<file path="src/rtl/data_store_buffer.sv">
// Posted-write buffer between the core data port and a multi-cycle memory bus.
// Stores queue in a small FIFO and retire in the background; loads take the port first.
module data_store_buffer #(
  parameter int unsigned DEPTH = 4
) (
  input  logic        clock,
  input  logic        reset,
  input  logic [31:0] core_address,
  input  logic [31:0] core_write_data,
  input  logic [3:0]  core_byte_enable,
  input  logic        core_read_enable,
  input  logic        core_write_enable,
  output logic [31:0] core_read_data,
  output logic        core_stall,
  output logic [31:0] mem_address,
  output logic [31:0] mem_write_data,
  output logic [3:0]  mem_byte_enable,
  output logic        mem_read_enable,
  output logic        mem_write_enable,
  input  logic [31:0] mem_read_data,
  input  logic        mem_ready,
  output logic        buffer_empty
);
  localparam int unsigned PW = $clog2(DEPTH);
  localparam int unsigned CW = PW + 1;

  logic [29:0]   r_addr [DEPTH];
  logic [31:0]   r_data [DEPTH];
  logic [3:0]    r_be   [DEPTH];
  logic [PW-1:0] r_head;
  logic [PW-1:0] r_tail;
  logic [CW-1:0] r_count;

  logic w_full;
  logic w_load;
  logic w_hazard;
  logic w_load_go;
  logic w_retire;
  logic w_push;
  logic w_pop;

  // A simultaneous read and write request is handled as a load.
  assign w_full    = (r_count == CW'(DEPTH));
  assign w_load    = core_read_enable;
  assign w_load_go = w_load && !w_hazard;
  assign w_retire  = !w_load_go && (r_count != '0);
  assign w_pop     = w_retire && mem_ready;
  assign w_push    = core_write_enable && !core_read_enable && !w_full;

  // Word-address match against every live entry, byte enables ignored.
  always_comb begin
    w_hazard = 1'b0;
    for (int unsigned i = 0; i < DEPTH; i++) begin
      if ((CW'(PW'(PW'(i) - r_head)) < r_count) && (r_addr[i] == core_address[31:2]))
        w_hazard = 1'b1;
    end
  end

  always_comb begin
    mem_read_enable  = 1'b0;
    mem_write_enable = 1'b0;
    mem_address      = '0;
    mem_write_data   = '0;
    mem_byte_enable  = '0;
    core_read_data   = '0;
    if (w_load_go) begin
      mem_read_enable = 1'b1;
      mem_address     = core_address;
      mem_byte_enable = core_byte_enable;
      core_read_data  = mem_read_data;
    end else if (w_retire) begin
      mem_write_enable = 1'b1;
      mem_address      = {r_addr[r_head], 2'b00};
      mem_write_data   = r_data[r_head];
      mem_byte_enable  = r_be[r_head];
    end
    core_stall   = w_load ? (w_hazard || !mem_ready) : (core_write_enable && w_full);
    buffer_empty = (r_count == '0);
  end

  always_ff @(posedge clock or posedge reset) begin
    if (reset) begin
      r_head  <= '0;
      r_tail  <= '0;
      r_count <= '0;
    end else begin
      if (w_push) r_tail <= r_tail + PW'(1);
      if (w_pop)  r_head <= r_head + PW'(1);
      case ({w_push, w_pop})
        2'b10:   r_count <= r_count + CW'(1);
        2'b01:   r_count <= r_count - CW'(1);
        default: r_count <= r_count;
      endcase
    end
  end

  // Entry payload needs no reset; validity comes from the pointers and count.
  always_ff @(posedge clock) begin
    if (w_push) begin
      r_addr[r_tail] <= core_address[31:2];
      r_data[r_tail] <= core_write_data;
      r_be[r_tail]   <= core_byte_enable;
    end
  end

endmodule

</file>
<file path="config.mk">
export PLATFORM = asap7
export DESIGN_NAME = data_store_buffer
export DESIGN_NICKNAME = d
export VERILOG_FILES = /design/src/rtl/data_store_buffer.sv
export SDC_FILE = /design/constraint.sdc
export NUM_CORES = 1
export LEC_CHECK = 0
export BUFFER_PORTS_ARGS = -buffer_cell BUFx4_ASAP7_75t_R
export CAP_MARGIN = 25
export CORE_AREA = 1 1 16.4 31.8
export CORNER = TC
export CTS_CLUSTER_SIZE = 30
export DETAILED_ROUTE_END_ITERATION = 10
export DIE_AREA = 0 0 17.4 32.8
export PLACE_DENSITY = 0.72
export SLEW_MARGIN = 20
export SYNTH_ARGS = -nofsm -noshare
export SYNTH_HDL_FRONTEND = slang
export SYNTH_SLANG_ARGS = --single-unit
</file>
<file path="constraint.sdc">
# times in ps, capacitances in fF
create_clock -name clock -period 490 [get_ports clock]
set_clock_uncertainty 10 [all_clocks]
set_input_delay 73.5 -clock clock [delete_from_list [all_inputs] [get_ports clock]]
set_output_delay 73.5 -clock clock [all_outputs]
set_load 0.5 [all_outputs]
</file>
## After elaboration in Yosys (flattened, before gate mapping)

Memories as Yosys holds them, arrays and structs flattened.
Index checks and enable logic that the tools add are counted.
W data, S select, Z words.

- Input port bits: 105
- Logic and storage cells: 62
- Output and inout bits: 104
- Bits in writable memories: 264
- Register bits after elaboration: 7
- Memories kept: 3

Memories:

| name | words | width | rd ports | clocked after memory_dff | write ports | line | text |
|---|---|---|---|---|---|---|---|
| r_data | 4 | 32 | 1 | 0 | 1 | 28 | `logic [31:0] r_data [DEPTH];` |
| r_addr | 4 | 30 | 5 | 0 | 1 | 27 | `logic [29:0] r_addr [DEPTH];` |
| r_be | 4 | 4 | 1 | 0 | 1 | 29 | `logic [3:0] r_be [DEPTH];` |

- Magnitude comparators: 4
- Equal/unequal tests: 7
- Add/sub/neg operators: 8
- Reduce and logical (&&, ||, !) cells: 19
- Multiplexer cells: 18

Operators by type and width:

| operator | number |
|---|---|
| $mux W32 | 5 |
| $eq A30 B30 Y1 | 4 |
| $lt A2 B3 Y1 | 4 |
| $logic_and A1 B1 Y1 | 10 |
| $mux W1 | 10 |
| $mux W4 | 2 |
| $pmux W3 S2 | 1 |
| $logic_not A1 Y1 | 5 |
| $add A2 B1 Y2 const B | 2 |
| $sub A1 B2 Y2 const A | 2 |
| $sub A2 B2 Y2 const A | 2 |
| $add A3 B1 Y3 const B | 1 |
| $eq A3 B3 Y1 const B | 1 |
| $logic_not A3 Y1 | 1 |
| $reduce_bool A3 Y1 | 1 |
| $sub A3 B1 Y3 const B | 1 |
| $eq A2 B1 Y1 const B | 1 |
| $eq A2 B2 Y1 const B | 1 |
| $reduce_bool A2 Y1 | 1 |
| $logic_or A1 B1 Y1 | 1 |

## Depth between registers and ports, before layout

Gate-level depths: netlist of the first run.

- Depth after elaboration: 14
- Mapped depth: 10
- Gate-level depth less buffers: 7

## Worst setup path after synthesis of the first run

OpenSTA, ideal clock, no wires.

- Path type: input-to-output
- Start point: input core_address[5]
- End point: output mem_address[19]
- Arrival time: 351.6 ps
- Slack: 54.9 ps
- Path buffers: 3
- Stages: 10
- Data required time: 406.5 ps
- Cell sequence: BUFx3 XOR2x1 AND4x1 AND5x1 AND5x1 OR5x2 BUFx6f BUFx6f OA211x2 AO21x2

- Word-level cells in the longest chain between the ends: 12
- Elaborated cells between the ends (all ways): 18
- Classes of those cells: eq/ne (4); mux (6); reduce/logical (8)

Ends and longest elaborated chain:

| item | line | text |
|---|---|---|
| start, declared | 8 | `input logic [31:0] core_address,` |
| $eq A30 B30 Y1 | 54 | `if ((CW'(PW'(PW'(i) - r_head)) < r_count) && (r_addr[i] == core_address[31:2]))` |
| $logic_and A1 B1 Y1 | 54 |  |
| $mux W1 (3 in series) | 54 |  |
| $mux W1 * | 54 |  |
| $logic_not A1 Y1 * | 45 | `assign w_load_go = w_load && !w_hazard;` |
| $logic_and A1 B1 Y1 * | 45 |  |
| $logic_not A1 Y1 | 46 | `assign w_retire = !w_load_go && (r_count != '0);` |
| $logic_and A1 B1 Y1 | 46 |  |
| $mux W32 | 71 | `end else if (w_retire) begin` |
| $mux W32 * | 66 | `if (w_load_go) begin` |
| end, declared | 15 | `output logic [31:0] mem_address,` |

Mark *: on every way between the ends. The rest lies on a longest branch, timed or not.

## Worst setup path after layout of the first run

- Start point: register r_head[0]
- End point: output mem_address[28]

- Word-level cells in the longest chain between the ends: 13
- Elaborated cells between the ends (all ways): 23
- Classes of those cells: add/sub (4); order compare (4); mux (6); reduce/logical (8); memory (1)

Ends and longest elaborated chain:

| item | line | text |
|---|---|---|
| start, declared | 30 | `logic [PW-1:0] r_head;` |
| start signal, assigned | 88 | `if (w_pop) r_head <= r_head + PW'(1);` |
| $sub A1 B2 Y2 | 54 |  |
| $lt A2 B3 Y1 | 54 |  |
| $logic_and A1 B1 Y1 | 54 |  |
| $mux W1 (4 in series) | 54 |  |
| $logic_not A1 Y1 | 45 |  |
| $logic_and A1 B1 Y1 | 45 |  |
| $logic_not A1 Y1 | 46 |  |
| $logic_and A1 B1 Y1 | 46 |  |
| $mux W32 | 71 |  |
| $mux W32 * | 66 |  |

Marks and branches as above.

==> metrics.txt, run 1 <==
worst setup slack after layout=-52.92 ps; root buffer cell=BUFx8_ASAP7_75t_R; internal portion of total power=2.766 mW; die footprint=570.7 um2; number of buffers inserted during clock tree synthesis=15; cells after synthesis=1698; number of diodes added for antenna fixing=0; H-Tree Depth=1; first-iteration detailed-routing DRC count=around 400; pin count of the biggest net entering global routing=161; leading post-synthesis cells by cell area=DFFHQNx1_ASAP7_75t_R, AO21x1_ASAP7_75t_R, OA211x2_ASAP7_75t_R, NOR2x1_ASAP7_75t_R, NAND2x1_ASAP7_75t_R; setup TNS=-4487 ps; clock edge transition at the registers on the reported setup and hold paths=22 ps; element type at the critical path start=flip-flop; GRT Util Overall=10.95%; number of detailed-routing iterations run before antenna repair=4; slew at the pin closest to its max-slew limit=236.1 ps; die span in y=32.80 um; placed inst area=approximately 230 um2; post-synth design cell area=approximately 210 um2; final-stage net count=between 1500 and 2000; power spent charging and discharging nets=1.405 mW; Critical path destination=mem_address[28]; overflow left after global routing=0; CTS Sinks=271; Critical Path Max Stage Delay=74 ps; gpl congestion=~0.67; reg-to-reg slack, setup=89 ps; DRC violations left=0; Netlist cell types=31; final setup vio count=slightly above 100; cell count of the worst reg-to-reg path=9; Seq/Total Area, Yosys=37.33%; count of input and output buffers=208; largest driver fanout on the critical path=82; starting utilization of the core area=between 40% and 50%; clock latency of the later-clocked register in the worst-skew pair=86 ps; violations in the final reports=negative setup slack; number of vias after detailed routing=15101; area inside the core boundary=467.9 um2; die width=17.40 um; launch point of the critical path=r_head[0]; run status=finished with violations; Synth-to-Final Area Change=16.72%; number of nets with antenna violations after detailed routing=0; Critical Path End Type=output pin; beginning of the worst register-to-register path=r_addr[3][12]; Post-Synthesis Mean Instance Area=between 0.1 and 0.15 um2; HP Class=primary input to flip-flop; hold path startpoint=core_write_data[30]; Post-Route WL=between 5 and 6 mm; global-route wire length before repair=around 8 mm; number of max-cap violations=0; WP data arrival=approximately 460 ps; family with the most delay on the worst path=buffers and inverters; relative slew slack=between 20% and 30%; clock network power share=11.4%; library cell contributing the largest single delay on the critical path=DFFASRHQNx1_ASAP7_75t_R; WL per Instance=between 2 and 3 um; destination of the worst register-to-register timing path=r_head[0]; shortest clock period the worst path allows after layout=542.9 ps; number of cells on the critical path=8; Finished Core Util=53.22%; cell-by-cell trace of the critical path=BUFx3, BUFx12f, BUFx24, NAND2x1, OA211x2, OA211x2, AO21x1, BUFx4f; vias in the first global route=14108; count of final max-slew check failures=0; std cell rows=~110; detail-routed via count per cell=7.201; Period Utilization, post-route=110.8%; CP Data Required Time=407 ps; combinational group share of total power=50.9%; clock tree from TritonCTS=built; count of synthesis-stage warnings from yosys=1; pwr/cell area=16750 mW/mm2; detailed placement HPWL=3.750 mm; WS Path Type=flip-flop to output pin; final design area excluding fillers=249.0 um2; cell depth of the worst min-delay path=2; Top-Level Pins=209; CTS max path bufs=3; achievable clock frequency=1.842 GHz; Sequential Power Share=37.7%; final count of hold timing violations=0; combined buffer and inverter count along the critical path=4; Peak VDD IR=~5.4 mV; leakage power total=217.2 nW; cell with the most instances on the worst path=OA211x2_ASAP7_75t_R; Yosys reg bits=approximately 270; share of total power consumed by net switching=about a third; library cell with the largest summed area after synthesis=DFFHQNx1_ASAP7_75t_R; fraction of final layout cells with drive strength greater than 1=38.80%; area fraction of the dominant cell type after synthesis=36.09%; setup repair after global routing missed its margin=true
## state kept, by name, summed over array words and instances, names as in the netlist
signal	cells
r_data	128
r_addr	120
r_be	16
r_count	3
r_head	2
r_tail	2
## layout make-up
class	instances	area, um2
fillers	2372	218.9
flip-flops and latches	271	79.64
clock inverters	2	0.4520
inverters	145	6.371
repair buffers	296	34.80
multi-input cells	1128	115.3
clock buffers	22	5.599
well taps	226	6.590
tie cells	7	0.3062
## synth_stat cells
| cell type | instances |
|---|---|
| XOR2x2_ASAP7_75t_R | 68 |
| TIEHIx1_ASAP7_75t_R | 1 |
| NOR2x1_ASAP7_75t_R | 200 |
| OAI21x1_ASAP7_75t_R | 1 |
| DFFHQNx1_ASAP7_75t_R | 264 |
| OA21x2_ASAP7_75t_R | 34 |
| AO21x1_ASAP7_75t_R | 296 |
| XOR2x1_ASAP7_75t_R | 37 |
| BUFx3_ASAP7_75t_R | 25 |
| AOI211x1_ASAP7_75t_R | 4 |
| AOI21x1_ASAP7_75t_R | 1 |
| INVx2_ASAP7_75t_R | 2 |
| AND2x4_ASAP7_75t_R | 1 |
| AND4x1_ASAP7_75t_R | 25 |
| BUFx4f_ASAP7_75t_R | 5 |
| MAJx2_ASAP7_75t_R | 2 |
| OA211x2_ASAP7_75t_R | 166 |
| OR4x1_ASAP7_75t_R | 6 |
| INVx1_ASAP7_75t_R | 143 |
| NAND2x1_ASAP7_75t_R | 134 |
| BUFx2_ASAP7_75t_R | 118 |
| DFFASRHQNx1_ASAP7_75t_R | 7 |
| AND3x1_ASAP7_75t_R | 11 |
| AO21x2_ASAP7_75t_R | 4 |
| AND5x1_ASAP7_75t_R | 7 |
| BUFx6f_ASAP7_75t_R | 6 |
| AND2x2_ASAP7_75t_R | 103 |
| OR5x2_ASAP7_75t_R | 1 |
| XNOR2x2_ASAP7_75t_R | 22 |
| OR3x1_ASAP7_75t_R | 2 |
| OR2x2_ASAP7_75t_R | 2 |
## power groups by stage
stage	Combinational, mW	Sequential, mW	Clock, mW
after floorplan	1.59	1.57	0
after global placement	1.92	1.60	0
after detailed placement	1.93	1.61	0
after CTS	2.04	1.57	0.478
after global routing	2.21	1.59	0.495
final	2.12	1.57	0.474
## layout by cell type, fill, tap and decap left out, drive strengths merged, types with 25 or more instances in the layout
cell type  count
NAND2        134
DFFHQN       264
OA21          34
NOR2         200
OA211        166
INV          146
AND2         104
AND4          25
BUF          318
XOR2         105
AO21         300
## logic make-up (layout without fill, tap and decap cells)
kind of cell	count (synthesis)	count (layout)	synth area share [%]
AO/OA/AOI/OAI	506	506	23.47
AND/OR/NAND/NOR	492	493	20.53
buffers and inverters	299	465	8.727
flip-flops	271	271	37.33
XOR/XNOR	127	127	9.800
adder cells (fa/ha/maj)	2	2	0.1230
other	1	7	0.02050
## worst register-to-register path: stages, from the launching register on
cell and delay (ps):
DFFHQNx1_ASAP7_75t_R 59, XOR2x2_ASAP7_75t_R 40, AND4x1_ASAP7_75t_R 38, AND5x1_ASAP7_75t_R 41, AND4x1_ASAP7_75t_R 39, OR5x2_ASAP7_75t_R 43
BUFx6f_ASAP7_75t_R 27, BUFx3_ASAP7_75t_R 23, AND3x1_ASAP7_75t_R 33, XNOR2x2_ASAP7_75t_R 27
## worst min path at each step
stage | to | slack, ps
3_5_place_dp | r_be[1][1] | 55
5_1_grt | r_data[0][24] | 3
3_3_place_gp | r_data[1][9] | 55
4_1_cts | r_data[2][28] | 3
6_report | r_data[3][30] | 8
2_1_floorplan | r_be[1][0] | 53
## metrics by stage
stage / hold slack (ps) / worst slack, ps / power (mW) / instances
3_5_place_dp: 54.77 / -8.535 / 3.534 / 2036
6_report: 7.771 / -52.92 / 4.172 / 2097
4_1_cts: 3.386 / -50.94 / 4.093 / 2084
5_1_grt: 3.152 / -65.45 / 4.295 / 2097
2_1_floorplan: 53.34 / 54.94 / 3.155 / 1704
3_3_place_gp: 54.60 / -9.686 / 3.517 / 2036
## metal layers
layer / wire [um] / track usage (%) / part of all wire, % / up-vias
M7: 0 / 0 / 0 / -
M6: 0 / 0 / 0 / 0
M5: 306 / 4.307 / 5.6 / 0
M4: 464 / 2.103 / 8.6 / 131
M3: 2941 / 25.40 / 54 / 921
M2: 1711 / 20.85 / 32 / 8203
M1: - / - / - / 5846
## timing repair
| action | in CTS | in global routing |
|---|---|---|
| setup buffers | 18 | 5 |
| setup endpoints to repair | 103 | 103 |
| hold endpoints to repair | 7 | 0 |
| pin swaps | 5 | 2 |
| gates resized for setup | 117 | 11 |
| hold buffers | 1 | 0 |
| gates cloned | 5 | 6 |
(Power assumes the default switching activity.)
==> inputs of run 2 (changes only) <==
CORE_AREA = 1 1 20.4 25.4   (was 1 1 16.4 31.8)
DIE_AREA = 0 0 21.4 26.4   (was 0 0 17.4 32.8)
==> run 2 against run 1 <==
The flow still finishes with violations (negative setup slack); clock power grew 9.1%; final area down 1.6%; register-to-register slack improved by 4 ps; total power decreased by 2.5%; critical path depth increased by 3; sequential power about the same; critical endpoint is now mem_address[2].
==> metrics.txt, run 2 (synthesis results as in run 1) <==
number of nets with antenna violations after detailed routing=0; count of final max-slew check failures=0; Synth-to-Final Area Change=14.91%; die span in y=26.40 um; starting utilization of the core area=45.41%; die footprint=between 500 and 600 um2; Finished Core Util=52.18%; detailed placement HPWL=approximately 3.3 mm; first-iteration detailed-routing DRC count=349; beginning of the worst register-to-register path=r_addr[0][18]; reg-to-reg slack, setup=93 ps; CTS Sinks=271; die width=21.40 um; overflow left after global routing=0; top flop regs=r_data: 128 flops, r_addr: 120 flops, r_be: 16 flops; DRC violations left=0; number of diodes added for antenna fixing=0; Placed Cells=1991; CTS max path bufs=3; cell count of the worst reg-to-reg path=10; final setup vio count=102; number of buffers inserted during clock tree synthesis=16; combined buffer and inverter count along the critical path=5; number of vias after detailed routing=~15000; family with the most delay on the worst path=buffers and inverters; M3 demand-to-capacity share in global routing=roughly 22%; combinational group share of total power=around 49%; fraction of final layout cells with drive strength greater than 1=38.44%; global-route wire length before repair=7.429 mm; destination of the worst register-to-register timing path=r_head[0]; number of max-cap violations=0; shortest clock period the worst path allows after layout=548.9 ps; CP Data Required Time=407 ps; Largest register FFs=128; final-stage net count=1955; gpl congestion=0.5838; number of cells in the finished layout apart from fillers=2040; GRT Util Overall=10.28%; Sequential Power Share=38.6%; WL per Instance=2.414 um; M4 routing resource usage after global routing=2.495%; area inside the core boundary=469.8 um2; Period Utilization, post-route=112.0%; pin count of the biggest net entering global routing=150; Critical Path End Type=output pin; clock network power share=12.7%; count of input and output buffers=around 210; achievable clock frequency=1.822 GHz; pre-CTS setup slack=-21.50 ps; pwr/cell area=16590 mW/mm2; std cell rows=90; launch point of the critical path=r_head[0]; Top-Level Pins=209; root buffer cell=BUFx8_ASAP7_75t_R; Post-Route WL=4.924 mm; violations in the final reports=negative setup slack; M2 track demand over resource in global routing=23.35%; HP Class=primary input to flip-flop; library cell contributing the largest single delay on the critical path=DFFASRHQNx1_ASAP7_75t_R; Peak VDD IR=5.263 mV; Reg with most FFs=r_data; power spent charging and discharging nets=1.351 mW; final count of hold timing violations=0; worst setup slack after layout=-58.89 ps; share of total power consumed by net switching=33.22%; Critical path destination=mem_address[2]; Critical Path Max Stage Delay=about 77 ps; slew at the pin closest to its max-slew limit=223.8 ps; WS Path Type=flip-flop to output pin; largest driver fanout on the critical path=8; clock latency of the later-clocked register in the worst-skew pair=87 ps; internal portion of total power=2.716 mW; number of detailed-routing iterations run before antenna repair=4; run status=finished with violations; busiest grt layer=M2; leading cell type in the layout, fill and taps excluded=AO21x1_ASAP7_75t_R; setup repair after global routing missed its margin=true; hold path startpoint=core_write_data[7]; leakage power total=roughly 210 nW; cell with the most instances on the worst path=AO21x1_ASAP7_75t_R; clock edge transition at the registers on the reported setup and hold paths=21 ps; WP data arrival=465 ps; vias in the first global route=13591; element type at the critical path start=flip-flop; cell-by-cell trace of the critical path=BUFx3, INVx1, AO21x1, OAI21x1, AND4x1, OR5x2, BUFx6f, BUFx12f, OA211x2, AO21x1, BUFx4f; detail-routed via count per cell=around 7.3; clock tree from TritonCTS=built; number of cells on the critical path=11; H-Tree Depth=1; relative slew slack=approximately 30%; most frequent cells in the layout=AO21x1_ASAP7_75t_R, DFFHQNx1_ASAP7_75t_R, NOR2x1_ASAP7_75t_R
==> run 2: cell count changes in the layout (fill, tap and decap cells not counted), sizes merged <==
cell,delta
BUF,-12
INV,+2
OR5,-1
CKINVDC,-1
AND2,+1
==> run 2: power by group through the flow <==
stage | clock network, mW | logic, mW | registers (mW)
finish | 0.517 | 1.98 | 1.57
global route | 0.539 | 2.07 | 1.59
CTS | 0.522 | 1.96 | 1.57
detailed placement | 0 | 1.90 | 1.60
global placement | 0 | 1.89 | 1.59
floorplan | 0 | 1.59 | 1.57
==> run 2: final cells by class <==
cell class / instances / area [um2]
Clock buffer: 25 / 6.576
Fill cell: 2346 / 224.6
Tap cell: 180 / 5.249
Timing Repair Buffer: 281 / 30.90
Sequential cell: 271 / 79.64
Multi-Input combinational cell: 1128 / 115.8
Tie cell: 7 / 0.3062
Inverter: 145 / 6.459
Clock inverter: 3 / 0.2479
==> run 2: timing repair <==
| action | 4_1_cts | 5_1_grt |
|---|---|---|
| pin swaps | 4 | 4 |
| gates cloned | 4 | 0 |
| endpoints found under the setup margin | 102 | 102 |
| setup buffers | 13 | 3 |
| resized for setup | 88 | 9 |
| hold endpoints to repair | 7 | 0 |
| hold buffers | 1 | 0 |
==> run 2: worst register-to-register path, delay by kind of cell, from the launching register on <==
family / cells / stage delay, ps
buffers and inverters: 3 / 68
XOR/XNOR: 2 / 58
flip-flops: 1 / 68
AND/OR/NAND/NOR: 5 / 174
==> run 2: worst min-delay path by stage <==
stage                                to  cells after the start
final                      r_data[2][7]                      2
after global routing       r_data[3][3]                      2
after global placement    r_data[1][26]                      2
after floorplan              r_be[1][0]                      2
after CTS                 r_data[2][15]                      2
after detailed placement   r_data[1][0]                      2
==> run 2: layer usage <==
layer,wire [um],part of all wire (%)
M7,0,0
M6,0,0
M5,142,2.9
M4,452,9.2
M3,2465,50
M2,1864,38
==> run 2: metrics by stage <==
stage               total power [mW]  hold slack [ps]  TNS (ps)  instance area [um2]
floorplan                      3.155            53.34         0                213.6
global placement               3.483            54.53     -1051                233.3
detailed placement             3.498            54.54     -1163                233.3
CTS                            4.056            3.749     -4366                244.2
global route                   4.196            1.918     -5626                245.1
finish                         4.067            5.135     -4552                245.1
